==> src/rtl/tailight_decoder.sv <==
// Receive-side checker for the tail-light sequencer: decodes mode, counts sweeps, flags illegal sequences.
// Define TAILIGHT_DEC_HOLD_CHECK_EN to treat a long run of identical non-zero samples as an error.
module tailight_decoder #(
  parameter int IDLE_SAMPLES = 8,
  parameter int ERR_W        = 8,
  parameter int MAX_HOLD     = 2
) (
  input  logic             clk,
  input  logic             rst,
  input  logic             sample_en,
  input  logic [3:0]       left_tail,
  input  logic [3:0]       right_tail,
  output logic [1:0]       mode,
  output logic             sweep_done,
  output logic             seq_err,
  output logic [ERR_W-1:0] sweep_count,
  output logic [ERR_W-1:0] err_count
);

  typedef enum logic [1:0] {
    MODE_IDLE  = 2'b00,
    MODE_LEFT  = 2'b01,
    MODE_RIGHT = 2'b10,
    MODE_HAZ   = 2'b11
  } mode_e;

  localparam logic [7:0] IDLE_TH  = 8'(IDLE_SAMPLES);
  localparam logic [7:0] HOLD_LIM = 8'(MAX_HOLD);
`ifdef TAILIGHT_DEC_HOLD_CHECK_EN
  localparam bit HOLD_CHECK = 1'b1;
`else
  localparam bit HOLD_CHECK = 1'b0;
`endif

  function automatic logic [3:0] sweep_pat(input logic [2:0] idx);
    case (idx)
      3'd1:    sweep_pat = 4'b0001;
      3'd2:    sweep_pat = 4'b0011;
      3'd3:    sweep_pat = 4'b0111;
      3'd4:    sweep_pat = 4'b1111;
      default: sweep_pat = 4'b0000;
    endcase
  endfunction

  mode_e            mode_q, mode_d;
  logic [2:0]       step_q, step_d;
  logic [7:0]       off_q, off_d;
  logic [7:0]       hold_q, hold_d;
  logic [3:0]       prev_l_q, prev_l_d;
  logic [3:0]       prev_r_q, prev_r_d;
  logic             done_q, done_d;
  logic             err_q, err_d;
  logic [ERR_W-1:0] sweep_cnt_q, sweep_cnt_d;
  logic [ERR_W-1:0] err_cnt_q, err_cnt_d;

  logic       all_off, same, bad, fin;
  logic [3:0] lane, other;

  always_comb begin
    mode_d      = mode_q;
    step_d      = step_q;
    off_d       = off_q;
    hold_d      = hold_q;
    prev_l_d    = prev_l_q;
    prev_r_d    = prev_r_q;
    done_d      = 1'b0;
    err_d       = 1'b0;
    sweep_cnt_d = sweep_cnt_q;
    err_cnt_d   = err_cnt_q;
    all_off     = (left_tail == 4'h0) && (right_tail == 4'h0);
    same        = (left_tail == prev_l_q) && (right_tail == prev_r_q);
    bad         = 1'b0;
    fin         = 1'b0;
    lane        = 4'h0;
    other       = 4'h0;

    if (sample_en) begin
      prev_l_d = left_tail;
      prev_r_d = right_tail;
      if (all_off) begin
        if (off_q != 8'hFF) off_d = off_q + 8'd1;
      end else begin
        off_d = 8'd0;
      end

      // Hold-run length counts the current sample, so the limit trips on run MAX_HOLD+1.
      if (all_off) begin
        hold_d = 8'd0;
      end else if (!same) begin
        hold_d = 8'd1;
      end else begin
        if (hold_q != 8'hFF) hold_d = hold_q + 8'd1;
        if (HOLD_CHECK && (hold_q >= HOLD_LIM)) bad = 1'b1;
      end

      if (!same) begin
        case (mode_q)
          MODE_IDLE: begin
            if (left_tail == 4'b0001 && right_tail == 4'h0) begin
              mode_d = MODE_LEFT;
              step_d = 3'd1;
            end else if (left_tail == 4'h0 && right_tail == 4'b0001) begin
              mode_d = MODE_RIGHT;
              step_d = 3'd1;
            end else if (left_tail == 4'hF && right_tail == 4'hF &&
                         prev_l_q == 4'h0 && prev_r_q == 4'h0) begin
              mode_d = MODE_HAZ;
              fin    = 1'b1;
            end else if (!all_off) begin
              bad = 1'b1;
            end
          end
          MODE_LEFT, MODE_RIGHT: begin
            lane  = (mode_q == MODE_LEFT) ? left_tail : right_tail;
            other = (mode_q == MODE_LEFT) ? right_tail : left_tail;
            if (other != 4'h0) begin
              bad = 1'b1;
            end else if (step_q == 3'd4) begin
              if (lane == 4'h0) begin
                fin    = 1'b1;
                step_d = 3'd0;
              end else begin
                bad = 1'b1;
              end
            end else if (lane == sweep_pat(step_q + 3'd1)) begin
              step_d = step_q + 3'd1;
            end else begin
              bad = 1'b1;
            end
          end
          default: begin
            if (left_tail == 4'hF && right_tail == 4'hF) fin = 1'b1;
            else if (!all_off) bad = 1'b1;
          end
        endcase
      end

      if (bad) begin
        err_d  = 1'b1;
        mode_d = MODE_IDLE;
        step_d = 3'd0;
        hold_d = 8'd0;
        if (err_cnt_q != '1) err_cnt_d = err_cnt_q + ERR_W'(1);
      end
      if (fin) begin
        done_d      = 1'b1;
        sweep_cnt_d = sweep_cnt_q + ERR_W'(1);
      end
      // A long enough dark run drops back to IDLE even if a sweep just completed.
      if (!bad && (off_d >= IDLE_TH)) begin
        mode_d = MODE_IDLE;
        step_d = 3'd0;
      end
    end
  end

  always_ff @(posedge clk) begin
    if (rst) begin
      mode_q      <= MODE_IDLE;
      step_q      <= 3'd0;
      off_q       <= 8'd0;
      hold_q      <= 8'd0;
      prev_l_q    <= 4'h0;
      prev_r_q    <= 4'h0;
      done_q      <= 1'b0;
      err_q       <= 1'b0;
      sweep_cnt_q <= '0;
      err_cnt_q   <= '0;
    end else begin
      mode_q      <= mode_d;
      step_q      <= step_d;
      off_q       <= off_d;
      hold_q      <= hold_d;
      prev_l_q    <= prev_l_d;
      prev_r_q    <= prev_r_d;
      done_q      <= done_d;
      err_q       <= err_d;
      sweep_cnt_q <= sweep_cnt_d;
      err_cnt_q   <= err_cnt_d;
    end
  end

  assign mode        = mode_q;
  assign sweep_done  = done_q;
  assign seq_err     = err_q;
  assign sweep_count = sweep_cnt_q;
  assign err_count   = err_cnt_q;

endmodule

==> config.mk <==
export PLATFORM = ihp-sg13g2
export DESIGN_NAME = tailight_decoder
export DESIGN_NICKNAME = d
export VERILOG_FILES = /design/src/rtl/tailight_decoder.sv
export SDC_FILE = /design/constraint.sdc
export NUM_CORES = 1
export LEC_CHECK = 0
export ABC_AREA = 1
export ABC_CLOCK_PERIOD_IN_PS = 1700
export BUFFER_PORTS_ARGS = -buffer_cell sg13g2_buf_2
export CAP_MARGIN = 20
export CELL_PAD_IN_SITES_DETAIL_PLACEMENT = 1
export CELL_PAD_IN_SITES_GLOBAL_PLACEMENT = 1
export CORE_ASPECT_RATIO = 0.8
export CORE_MARGIN = 20
export CORE_UTILIZATION = 25
export DETAILED_ROUTE_END_ITERATION = 10
export GPL_TIMING_DRIVEN = 0
export PLACE_DENSITY_LB_ADDON = 0.12
export SYNTH_ARGS = -nofsm -noshare
export SYNTH_HDL_FRONTEND = slang
export SYNTH_SLANG_ARGS = --single-unit
==> constraint.sdc <==
create_clock -name clk -period 1.7 [get_ports clk]
set_clock_uncertainty 0.1 [all_clocks]
set_input_delay 0.255 -clock clk [delete_from_list [all_inputs] [get_ports clk]]
set_output_delay 0.255 -clock clk [all_outputs]
set_load 0.02 [all_outputs]
Yosys cells after proc, flatten, opt, wreduce, memory -nomap -nowiden --
Index checks and enable logic that the tools add are counted.
Word-level totals: output and inout port bits 20, bits of input ports 11, register bits after elaboration 39, word-level logic and storage cells 113
Operators by class: eq/ne operators 21, bitwise gates (word level) 1, reduce and logical (&&, ||, !) cells 25, muxes and demuxes 52, add/sub/neg operators 4, $lt $le $gt $ge 1
Operators by type and width (number):
- $mux W4 | 7
- $mux W3 | 9
- $add A8 B1 Y8 const B | 3
- $mux W8 | 3
- $mux W1 | 22
- $logic_not A4 Y1 | 5
- $ne A8 B8 Y1 const B | 2
- $pmux W4 S4 | 1
- $ne A5 B5 Y1 const B | 3
- $mux W2 | 7
- $eq A4 B4 Y1 | 3
- $eq A4 B1 Y1 const B | 2
- $eq A4 B4 Y1 const B | 2
- $ge A8 B4 Y1 const B | 1
- $logic_and A1 B1 Y1 | 8
- $reduce_bool A4 Y1 | 2
- $reduce_and A7 Y1 | 1
- $eq A3 B2 Y1 const B | 2
- $eq A3 B3 Y1 const B | 2
- $pmux W3 S2 | 1
- $reduce_bool A5 Y1 | 1
- $ne A4 B4 Y1 const B | 1
- $pmux W1 S2 | 2
- $reduce_and A4 Y1 | 1
- 12 further kinds | 13

Logic depth before layout (Yosys ltp) --
Gate-level depths: netlist (run 1).
word-level depth 19, depth in mapped cells 16, gate-level depth less buffers 16

Worst setup path before layout (run 1) --
Ideal clock, no wire load.
path type register to register, start point register mode_q[0], in the netlist mode[0], end point register sweep_cnt_q[4], in the netlist sweep_count[4], required time 1.471 ns, cell stages (with the launch flop) 15, buffers on the path 0, path slack 0.174 ns, clock period less this slack 1.526 ns, arrival time 1.296 ns, setup time 0.129 ns, path through dfrbpq_1 > nand2_2 > inv_1 > nand2_1 > nand2_1 > nand2b_1 > nor2b_1 > nand2_1 > nand2_1 > nand2_1 > nor2_2 > nand3_1 > nor2_1 > nor2_1 > nor3_1
Between the ends: cells in the longest elaborated chain, start to end 10, elaborated cells on any way between the ends 15, classes of those cells eq/ne: 2; mux: 8; reduce/logical: 5
Ends and longest elaborated chain:
- start, declared | line 45 | mode_e mode_q, mode_d;
- start signal, assigned | line 170 | mode_q <= mode_d;
- $eq A2 B1 Y1 | line 97, 114, 115
- $mux W4 | line 114 | lane = (mode_q == MODE_LEFT) ? left_tail : right_tail;
- $logic_not A4 Y1 | line 119 | if (lane == 4'h0) begin
- $mux W1 | line 119
- $mux W1 | line 118 | end else if (step_q == 3'd4) begin
- $mux W1 | line 116 | if (other != 4'h0) begin
- $pmux W1 S2 (*) | line 97 | case (mode_q)
- $mux W1 (*) | line 96 | if (!same) begin
- $mux W1 (*) | line 77 | if (sample_en) begin
- $reduce_and A2 Y1 (no line) (*)
- end signal, assigned | line 178 | sweep_cnt_q <= sweep_cnt_d;
- end, declared | line 53 | logic [ERR_W-1:0] sweep_cnt_q, sweep_cnt_d;
Every way passes the cells marked *; elsewhere a longest branch is shown, timed or not. The select of a mux whose other input is x is not followed. A chain may end at the register's enable or synchronous reset.

Worst setup path in the final report (run 1) --
start point register mode_q[0], in the netlist mode[0], end point register sweep_cnt_q[3], in the netlist sweep_count[3]
Same word-level chain as after synthesis.

==> impl_metrics.tcl, run 1 <==
set metrics [dict create \
    ctsHoldBuffers 0 \
    maxCapViolCount 0 \
    grt_pass1_wl_mm 16.1 \
    avgSynthCellArea_um2 13.1 \
    crit_slowest_cell "dfrbpq_2" \
    fin_hold_ws_ns 0.180 \
    post-place-ws_ns -0.307 \
    period_needed_ns 1.66 \
    nNetsFinal 488 \
    slew_headroom_pct 89.9 \
    syn-cell-area_um2 4570 \
    die-height_um 161 \
    ys.flop_type "dfrbpq_1" \
    vias 2445 \
    syn_inst 349 \
    grt_use_total_pct 4.63 \
    clk_latency_ns 0.18 \
    outcome "finished clean" \
    power_mw 2.50 \
    drt-pass1-iter-count 4 \
    cts.path.max_buffers 2 \
    first_global_vias 2571 \
    cellPowerDensity_nw_per_um2 426 \
    clock-sinks 39 \
    drc 0 \
    cp_slowest_stage_delay_ns 0.19 \
    yosysWarningCount 1 \
    end_kind "register" \
    hpwl_mm 8.00 \
    cp.required_ns 1.65 \
    p_leak_nw 711 \
    io_buffer_count 28 \
    routedWlPerCell_um 22.3 \
    gp_congestion 0.488 \
    placedInstanceArea_um2 5140 \
    fin_cells 476 \
    crit_fanout 8 \
    antenna_found_initial 0 \
    vdd_drop_max_v 0.00265 \
    routedLengthmetal2_mm 5.41 \
    crit_chain "buf_8 -> nand2_2 -> buf_1 -> inv_2 -> nand3_1 -> nand2_2 -> nor2b_2 -> nand2_2 -> nand2_2 -> nand2_2 -> nor2_2 -> nand3_1 -> buf_2 -> and2_1 -> nor3_2" \
    n_tap_cell 0 \
    tightest_slew_ns 0.254 \
    grt_max_degree 9 \
    die-area_um2 30700 \
    synth-seq-cells 39 \
    fmax_mhz 601 \
    cts_made_buffers 9 \
    crit_path_frequent_cell "nand2_2" \
    cts_tree "built" \
    wl_metal3_mm 5.13 \
    hold_violations 0 \
    rows 31 \
    fin_tns_setup_ns 0 \
    drt_iter0_markers 72 \
    placedCellCount 421 \
    drive_gt1_share_pct 21.4 \
    critPathArrivalTime_ns 1.61 \
    holdCritPathClass "in2reg" \
    die_w_um 191 \
    area_growth_pct 28.9 \
    finalSetupViolCount 0 \
    routed-wl-metal4_um 54 \
    gr-total-overflow 0 \
    clkTransAtPathRegs_ns 0.03 \
    synth_commonest_cells "nand2_1, dfrbpq_1, nor2_1" \
    rsz0062_at_grt "yes" \
    initial_core_util_pct 25.8 \
    critPathKind "reg2reg" \
    synth_largest_area_cell "dfrbpq_1" \
    coreArea_um2 17700 \
    yosysSeqAreaShare_pct 41.9 \
    ios 31 \
    antenna_left 0 \
    wl_mm 10.6 \
    cts-htree-levels 3 \
    vias_per_cell 5.14 \
    synth.area.top_cells "dfrbpq_1, nand2_1, nor2_1" \
    cts-root-buf "buf_8" \
    diodes 0 \
    slew_violations 0 \
    final_util_pct 33.3 \
    cp-start-kind "register" \
    synth.top_cell.area_share_pct 41.9 \
    final_design_area_no_fill_um2 5890 \
    period_share_pct 97.9 \
    nFillCells 1366 \
    timing.final.ws_setup_ns 0.0358 \
    drv_fanout 0 \
    synth.distinct_cells 29 \
    synth.most_common_cell "nand2_1" \
]
-- placed cells by master (no fill, tap or decap), types with 9 or more instances in the layout --
cell type  instances
o21ai_1           16
buf_8             11
dfrbpq_1          34
inv_1             32
nand3_1           24
a21oi_1           27
buf_2             34
xnor2_1            9
nand2_1           63
nand2_2           26
tiehi             39
nor2_1            33
buf_1             48
xor2_1            12
-- state kept, by name, summed over array words and instances, names as in the netlist --
signal	count
step_q	3
prev_r_q	4
mode	2
off_q	8
err_count	8
sweep_count	8
sweep_done	1
prev_l_q	4
seq_err	1
-- cells by family after synthesis --
| family | synth area share, % |
|---|---|
| and+or+nand+nor | 34.9 |
| buffers and inverters | 5.92 |
| other | 0.159 |
| AOI/OAI and AO/OA | 10.5 |
| xor gates and xnor gates | 6.68 |
| DFF | 41.9 |
-- worst paths after layout --
check / startpoint / endpoint / slack (ns) / depth (start not counted)
hold / removal: rst / sweep_count[1]$_SDFFE_PP0P_ / 0.18 / 2
setup / recovery: mode[0]$_SDFFE_PP0P_ / sweep_count[3]$_SDFFE_PP0P_ / 0.04 / 15
hold reg to reg: err_count[2]$_SDFFE_PP0P_ / err_count[2]$_SDFFE_PP0P_ / 0.20 / 2
setup reg to reg: mode[0]$_SDFFE_PP0P_ / sweep_count[3]$_SDFFE_PP0P_ / 0.04 / 15
-- area by class of cell --
cell class / count / area [um2] / area share (%)
Buffer: 7 / 67.1 / 1.14
Clock buffer: 9 / 212 / 3.61
Clock inverter: 1 / 5.44 / 0.0925
Inverter: 36 / 209 / 3.55
Multi-Input combinational cell: 266 / 2520 / 42.9
Sequential cell: 39 / 1920 / 32.6
Tie cell: 39 / 283 / 4.81
Timing Repair Buffer: 79 / 666 / 11.3
-- what timing repair did --
item,4_1_cts,5_1_grt
gates resized for setup,7,43
pin swaps,4,17
setup buffers,11,35
setup endpoints to repair,19,19
-- metal layers --
layer,track usage [%],share of wire [%]
Metal5,0,0
Metal4,0,0.51
Metal3,8.52,48
Metal2,10.1,51
-- power breakdown --
part | internal [mW] | switching (mW)
sequential | 1.31 | 0.0264
combinational | 0.202 | 0.310
clock | 0.390 | 0.263
total | 1.90 | 0.600
-- worst max-delay path: cells and delay by family (launching register included) --
kind	cells	cell delay [ns]
AND/OR/NAND/NOR	11	0.89
buffers and inverters	4	0.35
flip-flops	1	0.19
Note: power is estimated with default switching activity, not from simulation.
==> run 2: changes to the inputs <==
--- a/config.mk
+++ b/config.mk
@@ -13,7 +13,7 @@
 export CELL_PAD_IN_SITES_GLOBAL_PLACEMENT = 1
 export CORE_ASPECT_RATIO = 0.8
 export CORE_MARGIN = 20
-export CORE_UTILIZATION = 25
+export CORE_UTILIZATION = 45
 export DETAILED_ROUTE_END_ITERATION = 10
 export GPL_TIMING_DRIVEN = 0
 export PLACE_DENSITY_LB_ADDON = 0.12
==> run 2 against run 1 <==
Sequential power is essentially flat. Combinational power about the same. Cell area shrank 3.8%. Largest power group unchanged. Maximum frequency fell by 0.56%. Utilization up 25 points. Critical path type unchanged. Total power down 9.9%. Sequential share of layout area up 1.3 points. Hold slack got worse by 0.048 ns. Flip-flop and latch count did not move.
==> impl_metrics.tcl, run 2 (same netlist as run 1, synthesis figures left out) <==
set metrics [dict create \
    antenna_left 0 \
    intPower_mw 1.70 \
    area_growth_pct 24.0 \
    drt_iter0_markers 84 \
    crit_fanout 5 \
    tightest_slew_ns 0.223 \
    fin_cells 454 \
    clk_latency_ns 0.23 \
    cp-start-kind "register" \
    rsz0062_at_grt "yes" \
    routedLengthmetal2_mm 5.68 \
    outcome "finished clean" \
    drc 0 \
    first_global_vias 2584 \
    grt_use_total_pct 6.98 \
    power_mw 2.26 \
    slew_headroom_pct 91.1 \
    crit_chain "nand3_1 -> nor3_2 -> nand4_1 -> buf_2 -> nand2_2 -> nand2_2 -> nand2_2 -> nor2_2 -> a21oi_2 -> nand2_2 -> buf_1 -> nor2_2 -> nor2_2" \
    placedInstanceArea_um2 5140 \
    clkTransAtPathRegs_ns 0.04 \
    end_kind "register" \
    post-place-ws_ns -0.281 \
    maxCapViolCount 0 \
    io_buffer_count 28 \
    drv_fanout 0 \
    combPwrFrac_pct 22.6 \
    fmax_mhz 598 \
    pwr-share-seq_pct 59.4 \
    cp.required_ns 1.71 \
    drt-pass1-iter-count 4 \
    cts_tree "built" \
    most-common-layout-cells "nand2_1, tiehi, dfrbpq_1, nor2_1, inv_1" \
    crit_path_frequent_cell "nand2_2" \
    cts_made_buffers 9 \
    gr-total-overflow 0 \
    nNetsFinal 466 \
    final_design_area_no_fill_um2 5660 \
    die_w_um 153 \
    crit_slowest_cell "dfrbpq_2" \
    finalSetupViolCount 0 \
    wl_mm 10.3 \
    period_share_pct 98.4 \
    final_util_pct 58.0 \
    holdCritPathClass "in2reg" \
    p_leak_nw 232 \
    cp_slowest_stage_delay_ns 0.20 \
    power_frac_clock_pct 18.0 \
    timing.final.ws_setup_ns 0.0265 \
    drive_gt1_share_pct 22.7 \
    die-area_um2 19900 \
    power.switching_uw 558 \
    critPathArrivalTime_ns 1.69 \
    slew_violations 0 \
    rows 23 \
    ios 31 \
    clock-sinks 39 \
    fin_hold_ws_ns 0.132 \
    wl_metal3_mm 4.44 \
    swShare_pct 24.7 \
    grt_max_degree 9 \
    path_buf_inv 2 \
    vias_per_cell 5.43 \
    ctsHoldBuffers 0 \
    period_needed_ns 1.67 \
    diodes 0 \
    coreArea_um2 9770 \
    cpLargestDelayFamily "simple AND/OR/NAND/NOR gates" \
    die-height_um 130 \
    routedWlPerCell_um 22.8 \
    routed-wl-metal4_um 209 \
    initial_core_util_pct 46.7 \
    fin_tns_setup_ns 0 \
    vias 2465 \
    gp_congestion 0.480 \
    antenna_found_initial 0 \
    placedCellCount 421 \
    cellPowerDensity_nw_per_um2 399 \
    final_common_cell "nand2_1" \
    cts-root-buf "buf_4" \
    hpwl_mm 7.73 \
    grt_pass1_wl_mm 16.0 \
    hold_violations 0 \
    cts-htree-levels 3 \
    cts.path.max_buffers 2 \
    n_tap_cell 0 \
    vdd_drop_max_v 0.0106 \
    critPathKind "reg2reg" \
]
==> run 2: power by group through the flow <==
stage,Sequential (mW),Clock [mW],Combinational (mW)
floorplan,1.36,0,0.269
global placement,1.36,0,0.377
detailed placement,1.35,0,0.404
CTS,1.34,0.424,0.425
global route,1.34,0.458,0.571
finish,1.34,0.407,0.511
==> run 2: routing by layer <==
metal   GRT usage, %  vias up  part of all wire, %
Metal5             0        -                    0
Metal4        0.0228        0                  2.0
Metal3          11.0       41                   43
Metal2          17.7     1094                   55
Metal1             -     1330                    -
==> run 2: final cells by class <==
type	instances	area (um2)
fill	717	4100
multi-input combinational	266	2530
sequential	39	1920
timing repair buffer	57	517
tie	39	283
inverter	36	209
clock buffer	9	131
buffer	7	67.1
clock inverter	1	5.44
==> run 2: repair_timing <==
action	CTS	global route
pin swaps	3	12
resized for setup	10	43
endpoints found under the setup margin	18	19
setup buffers	7	16
==> run 2: path summary, 6_finish.rpt <==
path,startpoint,endpoint,slack [ns],cells after the start
setup / recovery,off_q[0]$_SDFFE_PP0P_,mode[0]$_SDFFE_PP0P_,0.03,13
hold / removal,rst,sweep_count[0]$_SDFFE_PP0P_,0.13,2
setup reg to reg,off_q[0]$_SDFFE_PP0P_,mode[0]$_SDFFE_PP0P_,0.03,13
hold reg to reg,err_count[2]$_SDFFE_PP0P_,err_count[2]$_SDFFE_PP0P_,0.20,2
